===== config.mk =====
export PLATFORM = ihp-sg13g2
export DESIGN_NAME = temp_sample_scheduler_flat
export DESIGN_NICKNAME = d
export VERILOG_FILES = /design/src/rtl/temp_sample_scheduler_pkg.sv /design/src/rtl/temp_sample_scheduler_if.sv /design/src/rtl/temp_sample_scheduler_tick_prescaler.sv /design/src/rtl/temp_sample_scheduler.sv /design/src/flat_wrapper.sv
export SDC_FILE = /design/constraint.sdc
export NUM_CORES = 1
export LEC_CHECK = 0
export ABC_AREA = 1
export BUFFER_PORTS_ARGS = -buffer_cell sg13g2_buf_2
export CAP_MARGIN = 10
export CORE_ASPECT_RATIO = 0.9
export CORE_MARGIN = 24
export CORE_UTILIZATION = 35
export CTS_CLUSTER_SIZE = 5
export DETAILED_ROUTE_END_ITERATION = 10
export GPL_TIMING_DRIVEN = 1
export PLACE_DENSITY = 0.54
export SETUP_SLACK_MARGIN = 0.4
export SLEW_MARGIN = 20
export SYNTH_ARGS = -nofsm -noshare
export SYNTH_HDL_FRONTEND = slang
export SYNTH_HIERARCHICAL = 1
export SYNTH_SLANG_ARGS = --single-unit

===== constraint.sdc =====
create_clock -name clk -period 3.8 [get_ports clk]
set_input_delay 0.19 -clock clk [delete_from_list [all_inputs] [get_ports clk]]
set_output_delay 0.19 -clock clk [all_outputs]
set_load 0.1 [all_outputs]

===== src/rtl/temp_sample_scheduler_pkg.sv =====
// Shared types and constants for the temperature sample scheduler.
// Register map, CTRL bit positions, FSM state type and the tick divider helper.
package temp_sched_pkg;

    typedef enum logic [1:0] {S_IDLE, S_ARM, S_REQ, S_WAIT} sched_state_t;

    localparam logic [1:0] ADDR_CTRL   = 2'd0;
    localparam logic [1:0] ADDR_PERIOD = 2'd1;
    localparam logic [1:0] ADDR_THRESH = 2'd2;

    localparam int unsigned CTRL_PERIODIC_EN = 0;
    localparam int unsigned CTRL_ONESHOT     = 1;
    localparam int unsigned CTRL_CLR_ERR     = 2;

    // Never returns 0 so the prescaler always has a legal divide ratio.
    function automatic int unsigned tick_div(input int unsigned clk_hz, input int unsigned tick_hz);
        if (tick_hz == 0 || clk_hz < tick_hz) return 1;
        return clk_hz / tick_hz;
    endfunction

endpackage


===== src/rtl/temp_sample_scheduler_if.sv =====
// CPU register bus and sensor control bus of the temperature sample scheduler.
// The scheduler uses the master modport; the CPU/sensor side uses the slave modport.
interface temp_sample_scheduler_if;
    logic        cfg_we;
    logic [1:0]  cfg_addr;
    logic [31:0] cfg_wdata;
    logic        sens_we;
    logic [31:0] sens_wdata;
    logic [31:0] sens_rdata;
    logic        sens_done;

    modport master (
        input  cfg_we, cfg_addr, cfg_wdata, sens_rdata, sens_done,
        output sens_we, sens_wdata
    );

    modport slave (
        output cfg_we, cfg_addr, cfg_wdata, sens_rdata, sens_done,
        input  sens_we, sens_wdata
    );
endinterface


===== src/rtl/temp_sample_scheduler_tick_prescaler.sv =====
// Free-running prescaler producing a one-cycle tick every DIV clock cycles.
module tick_prescaler #(
    parameter int unsigned DIV = 100_000
) (
    input  logic clk,
    input  logic reset,
    output logic tick
);
    localparam int unsigned W = (DIV > 1) ? $clog2(DIV) : 1;
    localparam logic [W-1:0] LAST = W'(DIV - 1);

    logic [W-1:0] cnt_q;

    always_ff @(posedge clk or posedge reset) begin
        if (reset)              cnt_q <= '0;
        else if (cnt_q == LAST) cnt_q <= '0;
        else                    cnt_q <= cnt_q + W'(1);
    end

    assign tick = (cnt_q == LAST);
endmodule


===== src/rtl/temp_sample_scheduler.sv =====
// Periodic / one-shot temperature sensor sequencer with timeout, sample latch and hysteresis alarm.
// Define TEMP_SCHED_AVG_EN to report a 4-sample moving average instead of the raw sample.
module temp_sample_scheduler
    import temp_sched_pkg::*;
#(
    parameter int unsigned CLK_HZ      = 100_000_000,
    parameter int unsigned TICK_HZ     = 1000,
    parameter int unsigned TIMEOUT_CYC = 2_000_000,
    parameter logic [15:0] PERIOD_RST  = 16'd1000
) (
    input  logic                            clk,
    input  logic                            reset,
    temp_sample_scheduler_if.master         bus,
    output logic [15:0]                     temp_out,
    output logic                            temp_valid,
    output logic [15:0]                     sample_cnt,
    output logic                            alarm,
    output logic                            timeout_err,
    output logic                            busy
);
    localparam int unsigned TW = (TIMEOUT_CYC > 1) ? $clog2(TIMEOUT_CYC) : 1;
    localparam logic [TW-1:0] TMO_LAST = TW'(TIMEOUT_CYC - 1);

    sched_state_t state_q, state_d;
    logic         tick;
    logic         periodic_en_q;
    logic [15:0]  period_q, period_act_q, period_act_d, period_last;
    logic [15:0]  thr_hi_q, thr_lo_q;
    logic [15:0]  tick_cnt_q, tick_cnt_d;
    logic [TW-1:0] tmo_cnt_q, tmo_cnt_d;
    logic [15:0]  temp_q, sample_cnt_q, report;
    logic         temp_valid_q, alarm_q, timeout_err_q;
    logic         ctrl_wr, oneshot, sample_take, tmo_hit;
    logic         unused_rdata;

    tick_prescaler #(
        .DIV (tick_div(CLK_HZ, TICK_HZ))
    ) u_tick (
        .clk   (clk),
        .reset (reset),
        .tick  (tick)
    );

    assign ctrl_wr      = bus.cfg_we && (bus.cfg_addr == ADDR_CTRL);
    assign oneshot      = ctrl_wr && bus.cfg_wdata[CTRL_ONESHOT];
    assign unused_rdata = ^bus.sens_rdata[31:16];

    always_ff @(posedge clk or posedge reset) begin
        if (reset) begin
            periodic_en_q <= 1'b0;
            period_q      <= PERIOD_RST;
            thr_hi_q      <= 16'hFFFF;
            thr_lo_q      <= 16'h0000;
        end else if (bus.cfg_we) begin
            case (bus.cfg_addr)
                ADDR_CTRL:   periodic_en_q <= bus.cfg_wdata[CTRL_PERIODIC_EN];
                ADDR_PERIOD: period_q      <= bus.cfg_wdata[15:0];
                ADDR_THRESH: begin
                    thr_hi_q <= bus.cfg_wdata[15:0];
                    thr_lo_q <= bus.cfg_wdata[31:16];
                end
                default: ;
            endcase
        end
    end

    // A period of 0 counts as 1 tick.
    assign period_last = (period_act_q == 16'd0) ? 16'd0 : period_act_q - 16'd1;

    always_comb begin
        state_d      = state_q;
        tick_cnt_d   = tick_cnt_q;
        period_act_d = period_act_q;
        tmo_cnt_d    = tmo_cnt_q;
        sample_take  = 1'b0;
        tmo_hit      = 1'b0;
        unique case (state_q)
            S_IDLE: begin
                if (oneshot)            state_d = S_REQ;
                else if (periodic_en_q) state_d = S_ARM;
            end
            S_ARM: begin
                if (oneshot)             state_d = S_REQ;
                else if (!periodic_en_q) state_d = S_IDLE;
                else if (tick) begin
                    if (tick_cnt_q == period_last) state_d = S_REQ;
                    else                           tick_cnt_d = tick_cnt_q + 16'd1;
                end
            end
            S_REQ: begin
                tmo_cnt_d = '0;
                state_d   = S_WAIT;
            end
            S_WAIT: begin
                // done takes priority over a timeout in the same cycle
                if (bus.sens_done) begin
                    sample_take = 1'b1;
                    state_d     = periodic_en_q ? S_ARM : S_IDLE;
                end else if (tmo_cnt_q == TMO_LAST) begin
                    tmo_hit = 1'b1;
                    state_d = periodic_en_q ? S_ARM : S_IDLE;
                end else begin
                    tmo_cnt_d = tmo_cnt_q + TW'(1);
                end
            end
            default: state_d = S_IDLE;
        endcase
        if (state_d == S_ARM && state_q != S_ARM) begin
            tick_cnt_d   = 16'd0;
            period_act_d = period_q;
        end
    end

`ifdef TEMP_SCHED_AVG_EN
    logic [15:0] avg_q [4];
    logic [15:0] avg_d [4];
    logic [17:0] avg_sum;
    logic        fresh_q;

    // First sample after idling fills every slot so the average starts at that sample.
    always_comb begin
        avg_d[0] = bus.sens_rdata[15:0];
        for (int i = 1; i < 4; i++) avg_d[i] = fresh_q ? bus.sens_rdata[15:0] : avg_q[i-1];
        avg_sum = {2'b00, avg_d[0]} + {2'b00, avg_d[1]} + {2'b00, avg_d[2]} + {2'b00, avg_d[3]};
        report  = avg_sum[17:2];
    end

    always_ff @(posedge clk or posedge reset) begin
        if (reset) begin
            for (int i = 0; i < 4; i++) avg_q[i] <= 16'h0000;
            fresh_q <= 1'b1;
        end else if (sample_take) begin
            for (int i = 0; i < 4; i++) avg_q[i] <= avg_d[i];
            fresh_q <= 1'b0;
        end else if (state_q == S_IDLE) begin
            fresh_q <= 1'b1;
        end
    end
`else
    assign report = bus.sens_rdata[15:0];
`endif

    always_ff @(posedge clk or posedge reset) begin
        if (reset) begin
            state_q       <= S_IDLE;
            tick_cnt_q    <= 16'd0;
            period_act_q  <= 16'd0;
            tmo_cnt_q     <= '0;
            temp_q        <= 16'h0000;
            temp_valid_q  <= 1'b0;
            sample_cnt_q  <= 16'd0;
            alarm_q       <= 1'b0;
            timeout_err_q <= 1'b0;
        end else begin
            state_q      <= state_d;
            tick_cnt_q   <= tick_cnt_d;
            period_act_q <= period_act_d;
            tmo_cnt_q    <= tmo_cnt_d;
            temp_valid_q <= sample_take;
            if (sample_take) begin
                temp_q       <= report;
                sample_cnt_q <= sample_cnt_q + 16'd1;
                if ($signed(report) >= $signed(thr_hi_q))     alarm_q <= 1'b1;
                else if ($signed(report) < $signed(thr_lo_q)) alarm_q <= 1'b0;
            end
            if (tmo_hit)                                          timeout_err_q <= 1'b1;
            else if (ctrl_wr && bus.cfg_wdata[CTRL_CLR_ERR])      timeout_err_q <= 1'b0;
        end
    end

    assign bus.sens_we    = (state_q == S_REQ);
    assign bus.sens_wdata = 32'h0000_0001;
    assign busy           = (state_q == S_REQ) || (state_q == S_WAIT);
    assign temp_out       = temp_q;
    assign temp_valid     = temp_valid_q;
    assign sample_cnt     = sample_cnt_q;
    assign alarm          = alarm_q;
    assign timeout_err    = timeout_err_q;
endmodule


===== src/flat_wrapper.sv =====
// flat-port wrapper written by rule: the top's interface ports become plain ports
module temp_sample_scheduler_flat import temp_sched_pkg::*;
#(
    parameter int unsigned CLK_HZ      = 100_000_000,
    parameter int unsigned TICK_HZ     = 1000,
    parameter int unsigned TIMEOUT_CYC = 2_000_000,
    parameter logic [15:0] PERIOD_RST  = 16'd1000
)
  (clk, reset, temp_out, temp_valid, sample_cnt, alarm, timeout_err, busy, bus_cfg_we, bus_cfg_addr, bus_cfg_wdata, bus_sens_rdata, bus_sens_done, bus_sens_we, bus_sens_wdata);
  temp_sample_scheduler_if bus_i ();
  input  logic clk;
  input  logic reset;
  output logic [15:0] temp_out;
  output logic temp_valid;
  output logic [15:0] sample_cnt;
  output logic alarm;
  output logic timeout_err;
  output logic busy;
  input wire logic [$bits(bus_i.cfg_we)-1:0] bus_cfg_we;
  input wire logic [$bits(bus_i.cfg_addr)-1:0] bus_cfg_addr;
  input wire logic [$bits(bus_i.cfg_wdata)-1:0] bus_cfg_wdata;
  input wire logic [$bits(bus_i.sens_rdata)-1:0] bus_sens_rdata;
  input wire logic [$bits(bus_i.sens_done)-1:0] bus_sens_done;
  output wire logic [$bits(bus_i.sens_we)-1:0] bus_sens_we;
  output wire logic [$bits(bus_i.sens_wdata)-1:0] bus_sens_wdata;
  assign bus_i.cfg_we = bus_cfg_we;
  assign bus_i.cfg_addr = bus_cfg_addr;
  assign bus_i.cfg_wdata = bus_cfg_wdata;
  assign bus_i.sens_rdata = bus_sens_rdata;
  assign bus_i.sens_done = bus_sens_done;
  assign bus_sens_we = bus_i.sens_we;
  assign bus_sens_wdata = bus_i.sens_wdata;
  temp_sample_scheduler #(.CLK_HZ(CLK_HZ), .TICK_HZ(TICK_HZ), .TIMEOUT_CYC(TIMEOUT_CYC), .PERIOD_RST(PERIOD_RST)) u_core (.clk(clk), .reset(reset), .bus(bus_i), .temp_out(temp_out), .temp_valid(temp_valid), .sample_cnt(sample_cnt), .alarm(alarm), .timeout_err(timeout_err), .busy(busy));
endmodule

==> impl_metrics.ini, run 1 <==
[floorplan]
core_mm2 = 0.0403
fp.dieArea_mm2 = 0.0627
ioPinCount = 139
die_h_um = 240
rows = 50
initial_core_util_pct = 35.6
die_w_um = 261
n_tap_cell = 0

[critical_path]
ff2ff_path_depth = 22
worst-path-max-fanout = 7
critPathTopFamily = simple AND/OR/NAND/NOR gates
cp_data_arrival_time_ns = 3.23
crit_buf_inv = 5
r2r-end = u_core/tick_cnt_q[9]
crit_path_frequent_cell = nand3_1
slowest_delay_ns = 0.20
slowest_stage = dfrbpq_1
worstSetupPathType = flip-flop to flip-flop
r2r-start = u_core/period_act_q[0]
reg2reg_slack_ns = 0.83
cp_data_required_time_ns = 4.05
startpoint_type = flip-flop
crit_path_end_kind = flip-flop
worstPathCellList = nor2_2, nand3_1, nor3_2, nand3_1, nor3_2, nand3_1, nor3_2, nand3_1, buf_1, buf_1, nand2_1, xnor2_1, nor2_1, nand2_1, nor2_2, nand4_1, nand3_1, buf_4, buf_1, buf_1, nand3_1, nand2_1

[layout]
drive_gt1_share_pct = 13.9
final_net_count = 1209
num_antenna_cells = 0
final_cells = 1141
postLayoutCellArea_mm2 = 0.0174
areaGrowthSynthToFinish_pct = 21.3
n_fill_cell = 2463

[drt]
drc = 0
drtIter0Drc = 242
drt_pass1_iterations = 4
vias = 6329
dr_wl_metal3_mm = 11.8
finalWirelength_mm = 26.3
wl_metal2_mm = 13.9
wl_metal4_um = 610
wl_per_cell_um = 23.1
ant_nets = 0
routed_via_density = 5.55

[sta]
fin_crit_sh_pct = 78.3
whs_ns = 0.0413
finClkSkew_ns = 0.00499
report.final.slew_viol_count = 0
rsz0062_at_grt = false
drv_fanout = 1
slew_headroom_pct = 87.5
tightestPinTransition_ns = 0.312
max_freq_ghz = 0.336
setup_viol = 0
timing.setup.tns_ns = 0
setup_ws_ns = 0.825
hold_viol_final = 0
period_needed_ns = 2.97

[global_routing]
grt_pass1_wl_mm = 41.9
track_usage_pct = 5.68
grt_max_degree = 17
grt_overflow_total = 0
antenna_found_initial = 0
grt_pass1_vias = 6628

[clocking]
cts_root_buf = buf_8
ctsResizeCount = 0
cts_tree = built
htree_levels = 5
insertion_delay_ns = 0.37
clock_sinks = 156
path_clk_slew_ns = 0.03
max-clock-path-buffers = 3
cts_buffers = 49

[placed_design]
port_buffers = 90
dp.cells = 1049
place_area_mm2 = 0.0153
place_hpwl_mm = 20.6
gp_congestion = 0.507
dp_slack_ns = 0.560

[power_and_ir_drop]
p_sw_share_pct = 26.5
power_density_mw_per_mm2 = 330
p_leak_uw = 1.53
internal-power_uw = 4220
ir_drop_mv = 5.18
p_seq_share_pct = 47.6
clkPwrFrac_pct = 31.4
switchingPower_uw = 1520
pwr-share-comb_pct = 21.0

[synthesis]
post_synth_num_cell_types = 32
ys_ff_latch = 156
synth_area_leaders = dfrbpq_1 (53%), nand2_1 (7.8%), o21ai_1 (4.9%)
seq_area_frac_synth_pct = 53.4
synth_top_area_cell = dfrbpq_1
syn_area_mm2 = 0.0143
yosys_warnings = 5
avgSynthCellArea_um2 = 15.5
synth_top_area_share_pct = 53.4
synthCells = 923

[outcome]
violations = max-fanout violations
status = finished with violations

[run]
cap_violations = 0

[min_path]
hold_class = primary input to async pin
==> state kept, by name, indices dropped and copies added, names as in the netlist, 16 cells and up <==
| name | flops |
|---|---|
| u_core/period_act_q | 16 |
| u_core/sample_cnt | 16 |
| u_core/thr_lo_q | 16 |
| u_core/temp_out | 16 |
| u_core/tick_cnt_q | 16 |
| u_core/thr_hi_q | 16 |
| u_core/u_tick/cnt_q | 17 |
| u_core/tmo_cnt_q | 21 |
| u_core/period_q | 16 |
==> final cells by class <==
| cell class | count | area, um2 | area share, % |
|---|---|---|---|
| Clock buffer | 49 | 1500 | 8.66 |
| Sequential cell | 156 | 7640 | 44.0 |
| Tie cell | 32 | 232 | 1.34 |
| Clock inverter | 4 | 21.8 | 0.125 |
| Multi-Input combinational cell | 592 | 5460 | 31.5 |
| Inverter | 114 | 626 | 3.60 |
| Timing Repair Buffer | 194 | 1880 | 10.8 |
==> through the flow <==
step	utilization, %	total power [uW]
after floorplan	-	3740
after global placement	37.9	3930
after detailed placement	37.9	3940
after CTS	43.0	5770
after global routing	43.1	5980
final	43.1	5740
==> synth_stat cells <==
library cell,count
buf_1,47
nor4_1,6
and4_1,2
mux2_1,8
nand4_1,10
a22oi_1,12
o21ai_1,77
nand2_2,4
nor2_2,6
a21oi_1,42
and2_1,4
nand3_1,61
nand3b_1,3
nor3_1,28
xnor2_1,39
nor2b_2,1
dfrbpq_1,156
buf_2,2
nor3_2,6
buf_8,8
buf_4,2
inv_4,1
tiehi,1
xor2_1,12
nand2_1,153
nor2b_1,13
inv_1,113
nand2b_1,13
nor2_1,84
and3_1,4
a221oi_1,4
tielo,1
==> layout by cell type, fill, tap and decap left out, drive strengths merged, types with 6 or more instances in the layout <==
master,count
inv,118
xor2,12
buf,210
nor2,90
tielo,31
nor3,34
xnor2,39
a21oi,42
nor4,6
o21ai,77
nor2b,14
nand3,61
mux2,8
nand4,10
a22oi,12
dfrbpq,156
nand2b,13
nand2,157
dlygate4sd3,33
==> kinds of logic (layout without fill, tap and decap cells) <==
| family | count (synthesis) | count (layout) | share of synthesized area, % |
|---|---|---|---|
| AOI/OAI and AO/OA | 135 | 135 | 8.85 |
| xor gates and xnor gates | 51 | 51 | 5.17 |
| buffers and inverters | 173 | 361 | 8.40 |
| DFF | 156 | 156 | 53.4 |
| muxes | 8 | 8 | 1.01 |
| other | 2 | 32 | 0.101 |
| and+or+nand+nor | 398 | 398 | 23.1 |
==> per-layer routing <==
layer   track usage [%]  up-vias  part of all wire [%]
Metal3             9.43       72                    45
Metal1                -     3489                     -
Metal4            0.110        0                   2.3
Metal5                0        -                     0
Metal2             13.6     2768                    53
==> repair_timing <==
action	in CTS	in global routing
endpoints found under the setup margin	0	32
endpoints found under the hold margin	38	1
setup buffers	0	6
hold buffers	32	1
==> how the worst max path moves through the flow <==
stage	from	to	cells after the start
finish	u_core/period_act_q[0]	u_core/tick_cnt_q[9]	22
global route	u_core/period_act_q[0]	u_core/tick_cnt_q[7]	22
CTS	u_core/period_act_q[0]	u_core/period_act_q[9]	21
detailed placement	u_core/period_act_q[0]	u_core/period_act_q[9]	21
global placement	u_core/period_act_q[0]	u_core/period_act_q[9]	21
floorplan	reset	u_core/alarm	1
==> power by group through the flow <==
stage,clock (uW),combinational [uW],sequential (uW)
global placement,0,1170,2750
finish,1800,1210,2730
detailed placement,0,1180,2750
floorplan,0,650,3090
CTS,1820,1210,2740
global route,1910,1310,2760
No activity file was read; power rests on OpenSTA's default activity.
==> run 2, diff against run 1 <==
- clock period: 3.8 -> 3.1 ns (I/O delays scaled with it)
==> impl_metrics.ini, run 2 (synthesis results as in run 1) <==
[power_and_ir_drop]
p_sw_share_pct = 26.3
power_uw = 7120
switchingPower_uw = 1870
pwr-share-comb_pct = 22.1
clkPwrFrac_pct = 30.7
internal-power_uw = 5240
power_density_mw_per_mm2 = 402
p_seq_share_pct = 47.2
p_leak_uw = 1.52
ir_drop_mv = 3.59

[layout]
final_common_cell = dfrbpq_1
top_register = u_core/tmo_cnt_q
largest_reg_flops = 21
final_net_count = 1227
num_antenna_cells = 0
n_fill_cell = 2433
seqCellArea_mm2 = 0.00765
areaGrowthSynthToFinish_pct = 23.4
multi_input_area_mm2 = 0.00548
final_core_util_pct = 43.9
largest_registers = u_core/tmo_cnt_q x21, u_core/u_tick/cnt_q x17
layout_common_cells = dfrbpq_1 (154), nand2_1 (151), inv_1 (116), buf_2 (100), nor2_1 (82)
drive_gt1_share_pct = 15.6

[drt]
drt_pass1_iterations = 6
ant_nets = 0
drtIter0Drc = 261
dr_wl_metal3_mm = 11.8
wl_metal2_mm = 14.4
routed_via_density = 5.48
drc = 0
wl_metal4_um = 565
vias = 6349
finalWirelength_mm = 26.7
wl_per_cell_um = 23.0

[clocking]
cts_root_buf = buf_8
htree_levels = 5
cts_tree = built
path_clk_slew_ns = 0.02
cts_buffers = 49
max-clock-path-buffers = 3
clock_sinks = 156
insertion_delay_ns = 0.37

[floorplan]
core_mm2 = 0.0403
n_tap_cell = 0
fp.dieArea_mm2 = 0.0627
rows = 50
ioPinCount = 139
die_h_um = 240
initial_core_util_pct = 35.6
die_w_um = 261

[global_routing]
grt_pass1_vias = 6647
antenna_found_initial = 0
grt_pass1_wl_mm = 42.4
grt_max_degree = 17
grt_overflow_total = 0
track_usage_pct = 5.72

[critical_path]
worstSetupPathType = flip-flop to flip-flop
cp_data_arrival_time_ns = 2.69
startpoint_type = flip-flop
worst-path-max-fanout = 7
crit_path_end_kind = flip-flop
cp_data_required_time_ns = 3.34

[outcome]
status = finished with violations
violations = max-fanout violations

[sta]
setup_ws_ns = 0.644
setup_viol = 0
rsz0062_at_grt = false
timing.setup.tns_ns = 0
drv_fanout = 1
finClkSkew_ns = 0.00450
tightestPinTransition_ns = 0.393
slew_headroom_pct = 84.3
max_freq_ghz = 0.407
period_needed_ns = 2.46
hold_viol_final = 0
fin_crit_sh_pct = 79.2
report.final.slew_viol_count = 0

[placed_design]
port_buffers = 90
dp_slack_ns = 0.144
gp_congestion = 0.518
place_hpwl_mm = 20.6

[run]
cap_violations = 0

[min_path]
hold_class = primary input to flip-flop
==> run 2: path summary, 6_finish.rpt <==
check | slack, ns | startpoint | depth (start not counted) | to
worst max-delay path | 0.64 | u_core/period_act_q[1] | 22 | u_core/period_act_q[9]
worst min register to register | 0.27 | u_core/period_q[8] | 1 | u_core/period_act_q[8]
worst min-delay path | 0.03 | bus_sens_rdata[13] | 2 | u_core/temp_out[13]
min in group asynchronous | 0.04 | reset | 2 | u_core/u_tick/cnt_q[1]
worst max register to register | 0.64 | u_core/period_act_q[1] | 22 | u_core/period_act_q[9]
max in group asynchronous | 2.10 | reset | 6 | u_core/sample_cnt[6]
==> run 2: per-stage QoR <==
step	instances	instance area, um2	hold slack, ns
CTS	1154	17600	0.00157
global placement	1052	15300	0.267
global route	1159	17700	0.00261
finish	1159	17700	0.0312
detailed placement	1054	15300	0.269
floorplan	953	14500	0.236
==> run 2: cell type report <==
cell class | instances | share of cell area [%]
Timing Repair Buffer | 212 | 12.3
Inverter | 114 | 3.55
Sequential cell | 156 | 43.2
Multi-Input combinational cell | 592 | 31.0
Clock inverter | 4 | 0.123
Clock buffer | 49 | 8.51
Tie cell | 32 | 1.31
==> run 2: timing repair <==
action,in CTS,in global routing
hold endpoints to repair,54,0
gates resized for setup,0,21
setup endpoints to repair,31,32
hold buffers,40,0
setup buffers,7,5
gates cloned,0,0
pin swaps,5,15
==> run 2: worst max-delay path, stage by stage (launching register included) <==
cell and delay, ns:
dfrbpq_2 0.19, nor2_2 0.08, nand3_1 0.15, nor3_2 0.12
nand3_1 0.13, nor3_2 0.10, nand3_1 0.13, nor3_2 0.11
nand3_1 0.09, buf_4 0.10, buf_2 0.10, nand2_1 0.05
xnor2_1 0.07, nor2_1 0.07, nand2_1 0.07, nor2_2 0.08
nand4_1 0.15, nand3_1 0.09, buf_2 0.12, buf_8 0.08
buf_1 0.11, nand2_1 0.08, o21ai_1 0.04
==> run 2: layer usage <==
layer	part of all wire [%]	vias up	global-route usage [%]
Metal1	-	3529	-
Metal2	54	2750	13.6
Metal3	44	70	9.44
Metal4	2.1	0	0.302
Metal5	0	-	0
==> run 2: power by group through the flow <==
stage,combinational (uW),clock [uW],sequential [uW]
finish,1570,2190,3360
global route,1710,2320,3390
CTS,1510,2220,3360
detailed placement,1470,0,3380
global placement,1450,0,3380
floorplan,796,0,3770
==> run 3, diff against run 2 <==
- clock period: 3.1 -> 2.5 ns (I/O delays scaled with it)
==> impl_metrics.ini, run 3 (synthesis results as in run 1) <==
[sta]
rsz0062_at_grt = true
finClkSkew_ns = 0.00376
drv_fanout = 1
slew_headroom_pct = 83.6
max_freq_ghz = 0.442
timing.setup.tns_ns = 0
report.final.slew_viol_count = 0
hold_viol_final = 0
setup_ws_ns = 0.237
setup_viol = 0
fin_crit_sh_pct = 90.5
tightestPinTransition_ns = 0.411
period_needed_ns = 2.26

[layout]
num_antenna_cells = 0
layout_common_cells = dfrbpq_1 (155), nand2_1 (137), inv_1 (116), buf_2 (99)
final_common_cell = dfrbpq_1
n_fill_cell = 2391
largest_registers = u_core/tmo_cnt_q x21, u_core/u_tick/cnt_q x17
final_net_count = 1249
top_register = u_core/tmo_cnt_q
areaGrowthSynthToFinish_pct = 27.5
largest_reg_flops = 21
drive_gt1_share_pct = 17.7

[clocking]
insertion_delay_ns = 0.37
max-clock-path-buffers = 3
path_clk_slew_ns = 0.02
cts_tree = built
htree_levels = 5
cts_buffers = 49
clock_sinks = 156
cts_root_buf = buf_8

[drt]
drc = 0
drt_pass1_iterations = 4
ant_nets = 0
routed_via_density = 5.45
drtIter0Drc = 199
wl_per_cell_um = 22.8
finalWirelength_mm = 27.0
vias = 6438

[power_and_ir_drop]
p_leak_uw = 1.50
ir_drop_mv = 10.7
power_density_mw_per_mm2 = 499

[outcome]
status = finished with violations
violations = max-fanout violations

[global_routing]
grt_max_degree = 17
antenna_found_initial = 0
grt_overflow_total = 0
grt_pass1_wl_mm = 43.3
track_usage_pct = 5.82
grt_pass1_vias = 6948

[critical_path]
r2r-end = u_core/tick_cnt_q[8]
r2r-start = u_core/period_act_q[1]
crit_start = u_core/period_act_q[1]
worstSetupEndpoint = u_core/tick_cnt_q[8]
cp_data_required_time_ns = 2.75
reg2reg_slack_ns = 0.24
startpoint_type = flip-flop
ff2ff_path_depth = 21
cp_data_arrival_time_ns = 2.51
crit_path_end_kind = flip-flop
worst-path-max-fanout = 8
worstSetupPathType = flip-flop to flip-flop

[floorplan]
initial_core_util_pct = 35.6
fp.dieArea_mm2 = 0.0627
n_tap_cell = 0
rows = 50
die_h_um = 240
core_mm2 = 0.0403
die_w_um = 261
ioPinCount = 139

[run]
cap_violations = 0

[min_path]
hold_class = primary input to async pin

[placed_design]
place_hpwl_mm = 20.6
port_buffers = 90
dp_slack_ns = 0.0774
gp_congestion = 0.518
run 3: changes by cell type in the layout (fill, tap and decap cells not counted), moves of 5 or more:
cell and change:
nand2_1 -14, nand2_2 +14, dlygate4sd3_1 +8, buf_1 +6, buf_8 +6, buf_16 +5
nor2_1 -5, nor2_2 +5
run 3: per-layer routing:
layer | track usage (%) | vias to the layer above | routed length, um
Metal1 | - | 3563 | -
Metal2 | 14.0 | 2821 | 14700
Metal3 | 9.63 | 52 | 12000
Metal4 | 0.0756 | 2 | 276
Metal5 | 0 | - | 33
run 3: worst min-delay path by stage:
| stage | startpoint | endpoint | slack [ns] |
|---|---|---|---|
| floorplan | bus_cfg_wdata[6] | u_core/thr_hi_q[6] | 0.21 |
| global placement | u_core/period_q[9] | u_core/period_act_q[9] | 0.27 |
| detailed placement | u_core/u_tick/cnt_q[1] | u_core/u_tick/cnt_q[1] | 0.27 |
| CTS | reset | u_core/u_tick/cnt_q[3] | 0.0001 |
| global route | reset | u_core/u_tick/cnt_q[3] | 0.007 |
| finish | reset | u_core/u_tick/cnt_q[3] | 0.03 |
run 3: stage by stage:
step	hold slack, ns	area, um2	total power, uW	instances	utilization [%]
4_1_cts	0.0000951	18000	8990	1175	44.6
2_1_floorplan	0.206	14600	5670	953	-
6_report	0.0259	18300	9120	1181	45.3
3_3_place_gp	0.268	15400	5990	1063	38.2
5_1_grt	0.00711	18300	9490	1181	45.3
3_5_place_dp	0.270	15400	6010	1063	38.2
run 3: critical path, cell delays in order, from the launching register on:
cell and delay [ns]:
dfrbpq_2 0.19, nor2_2 0.06, nand3_1 0.13, nor3_2 0.10
nand3_1 0.12, nor3_2 0.10, nand3_1 0.12, nor3_2 0.10
nand3_1 0.11, buf_4 0.12, buf_8 0.08, nand2_1 0.05
xnor2_1 0.08, nor2_2 0.07, nand2_2 0.06, nor2_2 0.08
nand4_1 0.14, nand3_1 0.12, buf_8 0.12, buf_8 0.08
nand3_1 0.07, nand2_1 0.05
run 3: layout make-up:
type | count | area (um2) | share of cell area, %
sequential | 156 | 7640 | 41.9
multi-input combinational | 592 | 5560 | 30.4
timing repair buffer | 234 | 2670 | 14.6
clock buffer | 49 | 1500 | 8.24
inverter | 114 | 628 | 3.44
tie | 32 | 232 | 1.27
clock inverter | 4 | 21.8 | 0.119
run 3: power by group:
part | switching [uW] | total (uW) | internal (uW)
Combinational | 1380 | 2230 | 846
Clock | 827 | 2730 | 1900
Sequential | 189 | 4160 | 3970
run 3: what timing repair did:
item	in CTS	in global routing
endpoints found under the setup margin	32	36
gates resized for setup	35	33
pin swaps	13	21
hold buffers	48	0
setup buffers	11	6
hold endpoints to repair	66	0
